$ cat src/rtl/ecc_pkg.sv
// ecc_pkg -- shared definitions for the ECC operation sequencer.
//   Register word addresses, CTRL/STATUS bit positions, APB strobe codes,
//   core operation modes and sequencer FSM states.
package ecc_pkg;

   // Register map (word addresses)
   localparam logic [1:0] ADDR_CTRL     = 2'd0;
   localparam logic [1:0] ADDR_DATA_IN  = 2'd1;
   localparam logic [1:0] ADDR_DATA_OUT = 2'd2;
   localparam logic [1:0] ADDR_STATUS   = 2'd3;

   // reg_enable strobe codes
   localparam logic [1:0] EN_WRITE = 2'b01;
   localparam logic [1:0] EN_READ  = 2'b10;

   // CTRL bit positions
   localparam int unsigned CTRL_MODE_LSB = 0;
   localparam int unsigned CTRL_START    = 2;
   localparam int unsigned CTRL_IE       = 3;

   // STATUS bit positions
   localparam int unsigned STAT_BUSY     = 0;
   localparam int unsigned STAT_DONE     = 1;
   localparam int unsigned STAT_TIMEOUT  = 2;
   localparam int unsigned STAT_OVR      = 3;
   localparam int unsigned STAT_NERR_LSB = 4;

   typedef enum logic [1:0] {
      MODE_ENCODE  = 2'b00,
      MODE_DECODE  = 2'b01,
      MODE_CORRECT = 2'b10,
      MODE_RSVD    = 2'b11
   } mode_e;

   typedef enum logic [1:0] {
      ST_IDLE      = 2'd0,
      ST_LAUNCH    = 2'd1,
      ST_WAIT      = 2'd2,
      ST_WRITEBACK = 2'd3
   } state_e;

endpackage

$ cat src/rtl/ecc_op_sequencer.sv
// ecc_op_sequencer -- APB-style register front end that launches one ECC
// core operation at a time and collects its result.
// Ports:
//   clk, reset          rising-edge clock, synchronous active-high reset
//   reg_enable, paddr   access strobe (01 write / 10 read) and word address
//   pwdata, prdata      write data in, combinational read data out
//   core_start          one-cycle start pulse to the core
//   core_mode           operation for the core, stable for the whole operation
//   core_data_in        operand (the DATA_IN register)
//   core_done           one-cycle completion pulse, qualifies the two below
//   core_data_out       core result
//   core_num_err        error count reported by the core
//   irq                 STATUS.done AND CTRL.ie
module ecc_op_sequencer
   import ecc_pkg::*;
#(
   parameter int unsigned DATA_WIDTH = 32,
   parameter int unsigned TIMEOUT    = 64
) (
   input  logic                  clk,
   input  logic                  reset,
   input  logic [1:0]            reg_enable,
   input  logic [1:0]            paddr,
   input  logic [DATA_WIDTH-1:0] pwdata,
   output logic [DATA_WIDTH-1:0] prdata,
   output logic                  core_start,
   output logic [1:0]            core_mode,
   output logic [DATA_WIDTH-1:0] core_data_in,
   input  logic                  core_done,
   input  logic [DATA_WIDTH-1:0] core_data_out,
   input  logic [1:0]            core_num_err,
   output logic                  irq
);

   localparam int unsigned CNT_W = $clog2(TIMEOUT + 1);

   state_e                state, state_n;
   logic [1:0]            prev_en;
   logic [CNT_W-1:0]      cnt;
   logic [1:0]            ctrl_mode, mode_lat;
   logic                  ctrl_ie;
   logic [DATA_WIDTH-1:0] data_in, data_out, res_data;
   logic [1:0]            num_err, res_err;
   logic                  st_done, st_timeout, st_ovr;
   logic                  busy, wr_pulse, start_ok, tmo;

   // A write acts only on the rising edge of the 01 strobe.
   assign wr_pulse = (reg_enable == EN_WRITE) && (prev_en != EN_WRITE);
   assign busy     = (state != ST_IDLE);
   assign start_ok = wr_pulse && (paddr == ADDR_CTRL) && pwdata[CTRL_START]
                     && (pwdata[CTRL_MODE_LSB +: 2] != MODE_RSVD);

   always_ff @(posedge clk) begin
      if (reset) state <= ST_IDLE;
      else       state <= state_n;
   end

   always_comb begin
      state_n    = state;
      core_start = 1'b0;
      tmo        = 1'b0;
      case (state)
         ST_IDLE:      if (start_ok) state_n = ST_LAUNCH;
         ST_LAUNCH: begin
            core_start = 1'b1;
            state_n    = ST_WAIT;
         end
         ST_WAIT: begin
            if (core_done) state_n = ST_WRITEBACK;
            else if (cnt == CNT_W'(TIMEOUT - 1)) begin
               state_n = ST_IDLE;
               tmo     = 1'b1;
            end
         end
         ST_WRITEBACK: state_n = ST_IDLE;
         default:      state_n = ST_IDLE;
      endcase
   end

   always_ff @(posedge clk) begin
      if (reset) begin
         prev_en    <= '0;
         cnt        <= '0;
         ctrl_mode  <= '0;
         ctrl_ie    <= 1'b0;
         mode_lat   <= '0;
         data_in    <= '0;
         data_out   <= '0;
         res_data   <= '0;
         res_err    <= '0;
         num_err    <= '0;
         st_done    <= 1'b0;
         st_timeout <= 1'b0;
         st_ovr     <= 1'b0;
      end else begin
         prev_en <= reg_enable;

         if (state == ST_LAUNCH) begin
            cnt      <= '0;
            mode_lat <= ctrl_mode;
         end else if (state == ST_WAIT) begin
            cnt <= cnt + 1'b1;
         end

         // core_done is only guaranteed valid for one cycle, so the result is
         // held here and committed to DATA_OUT in WRITEBACK.
         if ((state == ST_WAIT) && core_done) begin
            res_data <= core_data_out;
            res_err  <= core_num_err;
         end

         if (wr_pulse) begin
            case (paddr)
               ADDR_CTRL: begin
                  if (busy) st_ovr <= 1'b1;
                  else begin
                     ctrl_mode <= pwdata[CTRL_MODE_LSB +: 2];
                     ctrl_ie   <= pwdata[CTRL_IE];
                     if (pwdata[CTRL_START] && (pwdata[CTRL_MODE_LSB +: 2] == MODE_RSVD))
                        st_ovr <= 1'b1;
                  end
               end
               ADDR_DATA_IN: begin
                  if (busy) st_ovr <= 1'b1;
                  else      data_in <= pwdata;
               end
               ADDR_STATUS: begin
                  if (pwdata[STAT_DONE])    st_done    <= 1'b0;
                  if (pwdata[STAT_TIMEOUT]) st_timeout <= 1'b0;
                  if (pwdata[STAT_OVR])     st_ovr     <= 1'b0;
               end
               default: ;
            endcase
         end

         // Placed after the W1C handling so a same-cycle set wins.
         if (state == ST_WRITEBACK) begin
            data_out <= res_data;
            num_err  <= res_err;
            st_done  <= 1'b1;
         end
         if (tmo) st_timeout <= 1'b1;
      end
   end

   // mode_lat is only written at the end of LAUNCH, so CTRL feeds core_mode
   // directly during LAUNCH to keep it valid alongside core_start.
   assign core_mode    = (state == ST_LAUNCH) ? ctrl_mode : mode_lat;
   assign core_data_in = data_in;
   assign irq          = st_done & ctrl_ie;

   always_comb begin
      prdata = '0;
      if (reg_enable == EN_READ) begin
         case (paddr)
            ADDR_CTRL: begin
               prdata[CTRL_MODE_LSB +: 2] = ctrl_mode;
               prdata[CTRL_IE]            = ctrl_ie;
            end
            ADDR_DATA_IN:  prdata = data_in;
            ADDR_DATA_OUT: prdata = data_out;
            ADDR_STATUS: begin
               prdata[STAT_BUSY]          = busy;
               prdata[STAT_DONE]          = st_done;
               prdata[STAT_TIMEOUT]       = st_timeout;
               prdata[STAT_OVR]           = st_ovr;
               prdata[STAT_NERR_LSB +: 2] = num_err;
            end
            default: prdata = '0;
         endcase
      end
   end

endmodule
$ cat config.mk
export PLATFORM = asap7
export DESIGN_NAME = ecc_op_sequencer
export DESIGN_NICKNAME = d
export VERILOG_FILES = /design/src/rtl/ecc_pkg.sv /design/src/rtl/ecc_op_sequencer.sv
export SDC_FILE = /design/constraint.sdc
export NUM_CORES = 1
export LEC_CHECK = 0
export ABC_AREA = 1
export BUFFER_PORTS_ARGS = -buffer_cell BUFx2_ASAP7_75t_R
export CAP_MARGIN = 5
export CORE_UTILIZATION = 40
export CORNER = WC
export DETAILED_ROUTE_END_ITERATION = 7
export HOLD_SLACK_MARGIN = 10.0
export PLACE_DENSITY = 0.69
export SYNTH_ARGS = -nofsm -noshare
export SYNTH_HDL_FRONTEND = slang
export SYNTH_SLANG_ARGS = --single-unit
$ cat constraint.sdc
# times in ps, capacitances in fF
create_clock -name clk -period 939 [get_ports clk]
set_input_delay 93.9 -clock clk [delete_from_list [all_inputs] [get_ports clk]]
set_output_delay 93.9 -clock clk [all_outputs]
set_load 1 [all_outputs]
# After elaboration in Yosys (flattened, before gate mapping)
# Cells that the tools add are included.
[classes] addsub=1 multipliers=0 div_mod_pow=0 n_lt_le_gt_ge=0 n_eq_ne=17 shifts=0 mux=28 bitwise=2 n_reduce_logical=23
[ops] op="$pmux W26 S2" count=1
[ops] op="$mux W32" count=1
[ops] op="$mux W1" count=16
[ops] op="$pmux W2 S4" count=2
[ops] op="$reduce_bool A2 Y1" count=7
[ops] op="$eq A2 B2 Y1 const B" count=6
[ops] op="$reduce_and A3 Y1" count=4
[ops] op="$mux W2" count=4
[ops] op="$ne A2 B2 Y1 const B" count=4
[ops] op="$add A7 B1 Y7 const B" count=1
[ops] op="$eq A7 B6 Y1 const B" count=1
[ops] op="$eq A2 B1 Y1 const B" count=3
[ops] op="$logic_and A1 B1 Y1" count=6
[ops] op="$pmux W1 S3" count=2
[ops] op="$pmux W2 S3" count=1
[ops] op="$reduce_and A5 Y1" count=1
[ops] op="$logic_not A2 Y1" count=2
[ops] op="$pmux W1 S4" count=1
[ops] op="$ne A3 B2 Y1 const B" count=1
[ops] op="$ne A3 B3 Y1 const B" count=1
[ops] op="$reduce_bool A3 Y1" count=1
[ops] op="$ne A2 B1 Y1 const B" count=1
[ops] op="$reduce_and A2 Y1" count=1
[ops] op="$reduce_or A2 Y1" count=1
[ops] op="2 further kinds" count=2
[totals] register_bits=119 latchBits=0 mem_bits_rw=0 mem_bits_ro=0 in_bits=73 output_inout_bits=68 elab_cells=85 memories=0

# Depth between registers and ports, before layout
# Gate-level depths: netlist of the first run.
[logic_depth] ltp_word=7 mapped_depth=8 mapped_depth_nobuf=6

# Worst setup path before layout of the first run
# Ideal clock, no wire load.
[synth_timing] path_kind="input to output" startpoint="in paddr[0]" endpoint="out prdata[10]" arrival_ps=323.8 required_ps=845.1 setup_slack_ps=521.3 cell_stages=6 n_path_buf=3 path_cell_list="BUFx2 NAND2x1 BUFx2 BUFx2 OA22x2 NOR2x1"
[synth_via] elab_chain_cells=3 word_cells_on_any_way=4 cone_classes="eq/ne (2); mux (2)"
[synth_lines] element="from (decl)" line_no="ecc_op_sequencer.sv:23" text="input logic [1:0] paddr,"
[synth_lines] element="$eq A2 B2 Y1 / $eq A2 B1 Y1 (equally long branches)" line_no="ecc_op_sequencer.sv:155" text="case (paddr)"
[synth_lines] element="$pmux W26 S2 (*)" line_no="ecc_op_sequencer.sv:155"
[synth_lines] element="$mux W32 (*)" line_no="ecc_op_sequencer.sv:154" text="if (reg_enable == EN_READ) begin"
[synth_lines] element="to (decl)" line_no="ecc_op_sequencer.sv:25" text="output logic [DATA_WIDTH-1:0] prdata,"
# Mark *: on every way between the ends. The rest lies on a longest branch, timed or not.

# Final worst setup path of the first run
[layout_timing] startpoint="in reg_enable[0]" endpoint="out prdata[23]"
[layout_via] elab_chain_cells=2
[layout_lines] element="from (decl)" line_no="ecc_op_sequencer.sv:22" text="input logic [1:0] reg_enable,"
[layout_lines] element="$eq A2 B2 Y1" line_no="ecc_op_sequencer.sv:154"
[layout_lines] element="$mux W32" line_no="ecc_op_sequencer.sv:154"
# Every way passes these cells.

==> results.ini, run 1 <==
[timing]
finClkSkew_ps=7.591
holdWs_ps=18.47
maxSlewViolCount=0
fmax_mhz=1749
worstMarginPinSlew_ps=286.2
fin_crit_ps=571.9
relSlewSlack=0.1057
worst_slack_ps=367.1
final.setup.tns_ps=0
grt_setup_unrepaired=false
finalSetupViolCount=0
fin_crit_sh=0.6090
hold_viol_final=0

[cts]
post_cts_resized=0
cts.sinks=119
h-tree-depth=4
clock_path_buffers=2
path_clk_slew_ps=21
cts_tree=done
clock_latency_ps=120
cts_root_buf=BUFx4
cts_setup_buffers=0
cts_buffers=17

[place]
port_buffers=140
place_hpwl_mm=1.296
place_inst=791
routabilityCongestion=0.5513
place_area_um2=90.69
pre_cts_ws_ps=386.4

[global_route]
m3_usage=0.1341
overflow=0
m4_usage=0.02450
grt_pass1_vias=5503
grt.total_usage=0.07954
m2_usage=0.2021
grt_max_degree=45
grt_pass1_wl_mm=2.708
busiest_layer=M2

[critical_path]
critical_path.startpoint_type=primary input
cp_data_required_time_ps=845
worstPathArrival_ps=478
cp-end-kind=primary output
path_max_fanout=17
setup.worst_path.class=in -> out

[logic_synthesis]
netlist_area_um2=80.32
yosysMostFrequentCell=DFFHQNx1
synth-simple-area-share=0.1111
ys_top_cells_by_count=DFFHQNx1, AOI21x1, INVx1
ys_types=22
synthTopCellsByArea=DFFHQNx1, AOI21x1, OA22x2, NOR2x1, OAI21x1
synth_nets=655
synthAdderAreaFrac=0
synthFlopType=DFFHQNx1
ys_seq_area_frac=0.4320
yosys.area_share.xor_xnor=0
synth.avg_cell_area_um2=0.1380
synth_compound_area_frac=0.3812
synth_top_area_frac=0.4320
synth_comb_area_leader=compound AO/OA/AOI/OAI gates
yosys.area.top_type=DFFHQNx1
ys_ff_latch=119
synthArstFlopShare=0
yosys_warnings=1
netlist_instances=582

[min_path]
worstHoldPathType=in -> reg

[routing]
drtIter0Drc=121
wl_m4_um=135
drc=0
antenna_left=0
first_pass_iters=3
wl_m2_um=746
m3_length_um=710
wl_per_cell_um=1.888
viasPerCell=6.460
vias=5730
routed_wl_mm=1.675

[die]
die_h_um=16.17
ios=141
die-area_um2=261.5
initial_core_util=0.4059
dieWidth_um=16.17
fp.coreArea_um2=197.9
num_rows=52

[layout]
final_util=0.5161
syn2layout_area_growth_pct=27.14
design_area_um2=102.1
n_antenna_cell=0
stdcell_count=887
finalNetCount=843
filler_cell_count=1004
drive_above_1_share=0.4138

[power]
power.density_nw_per_um2=3292
p_leak_nw=1352
power_mw=0.3361
ir_drop_mv=1.203

[status]
status=finished clean

[run]
cap_violations=0

[layout make-up]
cell class | instances | area (um2) | area share
Multi-Input combinational cell | 363 | 39.54 | 0.3872
Timing Repair Buffer | 211 | 15.48 | 0.1516
Clock buffer | 29 | 6.488 | 0.06354
Inverter | 58 | 2.595 | 0.02541
Tap cell | 104 | 3.033 | 0.02970
Sequential cell | 119 | 34.70 | 0.3398
Clock inverter | 3 | 0.2770 | 0.002713
[flip-flops by register name, summed over array words and instances (netlist names)]
register and count:
core_data_in 32, mode_lat 2, prev_en 2, ctrl_ie 1
data_out 32, num_err 2, cnt 7, res_data 32
st_timeout 1, st_done 1, state 2, res_err 2
ctrl_mode 2, st_ovr 1
[cell usage in the layout, fill, tap and decap left out, drive strengths merged]
cell type | netlist | routed
AND2 | 5 | 5
NAND3 | 6 | 6
AOI22 | 3 | 3
AOI21 | 117 | 117
NOR2 | 51 | 51
AO21 | 41 | 41
AOI211 | 1 | 1
NAND2 | 25 | 25
DFFHQN | 119 | 119
AND3 | 5 | 5
BUF | 42 | 240
OR3 | 1 | 1
OR2 | 2 | 2
OA22 | 32 | 32
OAI21 | 38 | 38
INV | 58 | 61
OA21 | 36 | 36
[final timing paths]
kind / cells after the start / to / start / slack (ps)
setup reg to reg: 6 / core_data_in[12] / state[0] / 376
hold / removal: 3 / core_data_in[3] / pwdata[3] / 18
hold reg to reg: 1 / data_out[20] / data_out[20] / 78
setup / recovery: 7 / prdata[23] / reg_enable[0] / 367
[report_power, final]
part / leakage (nW) / internal [mW] / total [mW] / switching (mW)
combinational: 910 / 0.0179 / 0.0394 / 0.0205
clock: 141 / 0.115 / 0.165 / 0.0493
sequential: 302 / 0.127 / 0.132 / 0.00450
total: 1350 / 0.261 / 0.336 / 0.0743
[per-layer routing]
metal  vias to the layer above  part of all wire
M7                           -                 0
M6                           0                 0
M5                           0             0.050
M4                          95             0.081
M3                         290              0.42
M2                        2996              0.45
M1                        2349                 -
[cell families after synthesis]
logic type / Yosys count
buffers and inverters: 100
flip-flops: 119
AND/OR/NAND/NOR: 95
AO/OA/AOI/OAI: 268
[worst max-delay path, stage by stage]
cell and delay [ps]:
BUFx2 20, BUFx2 24, INVx1 22, NAND2x1 131
BUFx3 106, NOR2x1 39, BUFx2 38
[timing repair]
item / 4_1_cts / 5_1_grt
hold buffers: 60 / 4
hold endpoints to repair: 60 / 4
endpoints found under the setup margin: 0 / 0
(Power assumes the default switching activity.)
==> run 2, diff against run 1 <==
- clock period: 939 -> 560 ps (I/O delays scaled with it)
==> results.ini, run 2 (synthesis gave the netlist of run 1 again) <==
[cts]
cts_buffers=17  ; unchanged
cts.sinks=119  ; unchanged
cts_root_buf=BUFx4
cts_tree=done
postCtsHoldBufs=137  ; +130%
path_clk_slew_ps=20  ; about the same
clock_latency_ps=120  ; about the same
h-tree-depth=4  ; unchanged
cts_setup_buffers=0  ; unchanged
post_cts_resized=0  ; unchanged
clock_path_buffers=2  ; unchanged

[timing]
final.setup.tns_ps=0  ; unchanged
holdWs_ps=15.10  ; -3.366 ps
maxSlewViolCount=0  ; unchanged
fmax_mhz=1998
fin_crit_ps=500.5
worst_slack_ps=59.47  ; -307.7 ps
relSlewSlack=0.1192  ; +0.01349
hold_viol_final=0  ; unchanged
worstMarginPinSlew_ps=281.9  ; -4.316 ps
fin_crit_sh=0.8938
grt_setup_unrepaired=false
finalSetupViolCount=0  ; unchanged
finClkSkew_ps=7.647  ; +0.05611 ps

[critical_path]
r2r-start=state[0]
slowest_delay_ps=118  ; -12 ps
r2r_cells=6  ; unchanged
ff2ff_setup_slack_ps=104  ; -272 ps
cp-endpoint=prdata[0]
path_cells=NAND2x2 > INVx1 > OA22x2 > AOI21x1 > BUFx2
critical_path.startpoint_type=register
crit_family=flip-flops
path_max_fanout=8  ; -9
cp-end-kind=primary output
cp_data_required_time_ps=504  ; -341 ps
crit_start=state[0]
setup.worst_path.class=reg -> out
path_buf_inv=2  ; -3
crit_cells=5  ; -2
r2r_end=core_data_in[16]
worstPathArrival_ps=445  ; -33 ps
slowest_stage=DFFHQNx1

[die]
num_rows=52  ; unchanged
ios=141  ; unchanged
fp.coreArea_um2=197.9  ; unchanged
initial_core_util=0.4059  ; unchanged
die-area_um2=261.5  ; unchanged
dieWidth_um=16.17  ; unchanged
die_h_um=16.17  ; unchanged

[place]
port_buffers=140  ; unchanged
place_hpwl_mm=1.317  ; +1.6%
routabilityCongestion=0.5565  ; +0.94%
pre_cts_ws_ps=99.83  ; -286.6 ps
place_area_um2=91.45  ; +0.84%

[layout]
n_antenna_cell=0  ; unchanged
drive_above_1_share=0.4681  ; +0.05434
syn2layout_area_growth_pct=33.76
final_common_cell=BUFx2
multiInputGateArea_um2=39.54  ; unchanged
most-common-layout-cells=BUFx2, DFFHQNx1, AOI21x1
regArea_um2=34.70  ; unchanged
filler_cell_count=1006  ; +0.20%
design_area_um2=107.4  ; +5.2%
finalNetCount=923  ; +9.5%

[routing]
drc=0  ; unchanged
vias=6065  ; +5.8%
antenna_left=0  ; unchanged
first_pass_iters=4  ; +1
routed_wl_mm=1.715  ; +2.4%
drtIter0Drc=99  ; -18%
viasPerCell=6.272  ; -2.9%
wl_per_cell_um=1.774  ; -6.1%

[min_path]
worstHoldPathType=in -> reg
min-delay-start=pwdata[3]
min_path_cells=4  ; +1

[global_route]
grt_max_degree=51  ; +13%
overflow=0  ; unchanged
grt_pass1_vias=5921  ; +7.6%
grt.total_usage=0.08133  ; +0.001787
grt_pass1_wl_mm=2.813  ; +3.9%

[power]
combPwrFrac=0.134  ; +0.017
power_frac_seq=0.411  ; +0.018
p_leak_nw=1421  ; +5.1%
power.internal_mw=0.4156  ; +60%
ir_drop_mv=2.216  ; +84%
power.density_nw_per_um2=5016  ; +52%
power.share.clock=0.454  ; -0.036
power_switching_mw=0.1219  ; +64%
switching_share=0.2262  ; +0.005253

[status]
status=finished clean

[run]
cap_violations=0  ; unchanged

## run 2: routing by layer
layer  global-route usage  up-vias  wire length [um]  part of all wire
M1                      -     2509                 -                 -
M2                 0.2018     3182               759              0.44
M3                 0.1449      283               761              0.44
M4                0.02630       91               125             0.073
M5                0.02746        0                70             0.041
M6                      0        0                 0                 0
M7                      0        -                 0                 0
## run 2: area by class of cell
| type | instances | area share |
|---|---|---|
| Multi-Input combinational cell | 363 | 0.3680 |
| Sequential cell | 119 | 0.3230 |
| Timing Repair Buffer | 291 | 0.2014 |
| Clock buffer | 30 | 0.05387 |
| Tap cell | 104 | 0.02823 |
| Inverter | 58 | 0.02416 |
| Clock inverter | 2 | 0.001357 |
## run 2: worst min-delay path by stage
| stage | endpoint | slack, ps |
|---|---|---|
| finish | ctrl_ie | 15 |
| floorplan | core_data_in[10] | 67 |
| detailed placement | core_data_in[0] | 78 |
| CTS | st_timeout | 10 |
| global placement | data_out[4] | 78 |
| global route | ctrl_ie | 11 |
## run 2: metrics by stage
step,instances,utilization,power (mW)
after floorplan,582,-,0.2732
after global placement,797,0.4621,0.2870
after detailed placement,797,0.4621,0.2880
after CTS,966,0.5426,0.5409
after global routing,967,0.5430,0.5526
final,967,0.5430,0.5390
## run 2: power groups by stage
stage	Combinational (mW)	Clock (mW)	Sequential [mW]
floorplan	0.0470	0	0.226
global placement	0.0592	0	0.228
detailed placement	0.0600	0	0.228
CTS	0.0726	0.247	0.222
global route	0.0764	0.254	0.222
finish	0.0724	0.245	0.222
## run 2: worst register-to-register path, delay by kind of cell, from the launching register on
kind / cells / stage delay, ps
AOI/OAI and AO/OA: 2 / 54
buffers and inverters: 1 / 82
DFF: 1 / 118
and+or+nand+nor: 3 / 176
==> run 3, diff against run 2 <==
- clock period: 560 -> 489 ps (I/O delays scaled with it)
==> results.ini, run 3 (synthesis gave the netlist of run 1 again) <==
[critical_path]
setup.worst_path.class=in -> out
r2r_cells=7  ; +1
critical_path.startpoint_type=primary input
worstPathArrival_ps=424  ; -20 ps
path_max_fanout=27  ; +19
cp-end-kind=primary output
cp_data_required_time_ps=440  ; -64 ps

[global_route]
m3_usage=0.1496  ; +0.004605
busiest_layer=M2
overflow=0  ; unchanged
m2_usage=0.2032  ; +0.001477
grt_pass1_wl_mm=2.847  ; +1.2%
grt_max_degree=69  ; +35%
grt_pass1_vias=5906  ; -0.25%
grt.total_usage=0.08270  ; +0.001375
m4_usage=0.02540  ; -0.0008965

[power]
power.density_nw_per_um2=5533  ; +10%
ir_drop_mv=2.062  ; -6.9%
p_leak_nw=1425  ; +0.26%
power_mw=0.5968  ; +11%

[routing]
antenna_left=0  ; unchanged
viasPerCell=6.317  ; +0.72%
routed_wl_mm=1.749  ; +2.0%
first_pass_iters=3  ; -1
drtIter0Drc=78  ; -21%
vias=6191  ; +2.1%
drc=0  ; unchanged
wl_per_cell_um=1.785  ; +0.63%

[timing]
fmax_mhz=2114
grt_setup_unrepaired=false
fin_crit_ps=473.0
relSlewSlack=0.2515  ; +0.1323
finClkSkew_ps=7.716  ; +0.06898 ps
maxSlewViolCount=0  ; unchanged
final.setup.tns_ps=0  ; unchanged
hold_viol_final=0  ; unchanged
fin_crit_sh=0.9672
worstMarginPinSlew_ps=239.5  ; -42.35 ps
finalSetupViolCount=0  ; unchanged

[layout]
drive_above_1_share=0.4772  ; +0.009035
final_util=0.5450  ; +0.002063
n_antenna_cell=0  ; unchanged
filler_cell_count=1051  ; +4.5%
multiInputGateArea_um2=39.54  ; unchanged
most-common-layout-cells=BUFx2, DFFHQNx1, AOI21x1
syn2layout_area_growth_pct=34.27
regArea_um2=34.72  ; about the same
stdcell_count=980  ; +1.3%
final_common_cell=BUFx2
finalNetCount=937  ; +1.5%

[die]
ios=141  ; unchanged
die-area_um2=261.5  ; unchanged
die_h_um=16.17  ; unchanged
initial_core_util=0.4059  ; unchanged
num_rows=52  ; unchanged
fp.coreArea_um2=197.9  ; unchanged
dieWidth_um=16.17  ; unchanged

[place]
routabilityCongestion=0.5434  ; -2.4%
port_buffers=140  ; unchanged
place_inst=799  ; +0.25%
place_hpwl_mm=1.322  ; +0.43%

[cts]
cts_buffers=17  ; unchanged
cts_root_buf=BUFx4
path_clk_slew_ps=21  ; about the same
cts_tree=done
cts.sinks=119  ; unchanged
h-tree-depth=4  ; unchanged
clock_latency_ps=120  ; about the same
clock_path_buffers=2  ; unchanged

[min_path]
min_path_cells=5  ; +1
worstHoldPathType=in -> reg

[run]
cap_violations=0  ; unchanged

[status]
status=finished clean

-- run 3: changes by cell type in the layout (fill, tap and decap cells not counted), sizes merged --
cell  previous run  this run
BUF            321       332
INV             60        62
-- run 3: area by class of cell --
cell class | count | area share
multi-input combinational | 363 | 0.3666
sequential | 119 | 0.3219
timing repair buffer | 305 | 0.2091
clock buffer | 27 | 0.04745
tap | 104 | 0.02812
inverter | 58 | 0.02406
clock inverter | 4 | 0.002704
-- run 3: per-stage QoR --
step	hold slack, ps	setup WS, ps	area, um2
global route	10.04	1.980	107.8
detailed placement	78.28	79.23	91.47
finish	15.65	16.02	107.8
floorplan	59.42	122.3	80.32
CTS	10.91	1.593	107.7
global placement	78.53	85.95	91.47
-- run 3: final timing paths --
path / start / endpoint / slack (ps)
hold reg to reg: data_out[17] / data_out[17] / 78
hold / removal: pwdata[17] / core_data_in[17] / 16
setup reg to reg: state[1] / res_data[15] / 74
setup / recovery: paddr[1] / prdata[10] / 16
-- run 3: report_power, final --
| part | internal, mW | switching, mW | total, mW |
|---|---|---|---|
| sequential | 0.245 | 0.00793 | 0.253 |
| combinational | 0.0418 | 0.0428 | 0.0857 |
| clock | 0.169 | 0.0884 | 0.258 |
| total | 0.456 | 0.139 | 0.597 |
-- run 3: per-layer routing --
layer / up-vias / routed length (um)
M1: 2536 / -
M2: 3286 / 775
M3: 280 / 781
M4: 89 / 116
M5: 0 / 76
M6: 0 / 0
M7: - / 0
-- run 3: timing repair --
item                       4_1_cts  5_1_grt
setup endpoints to repair        1        1
pin swaps                        0        0
hold endpoints to repair        76        3
hold buffers                   145        3
gates resized for setup          1        0
setup buffers                    3        0
-- run 3: worst max-delay path, stage by stage --
cell	delay, ps
BUFx2	24
BUFx2	40
BUFx2	38
INVx2	21
NOR2x1	25
INVx1	32
BUFx3	68
OA22x2	57
NOR2x1	16
BUFx2	41
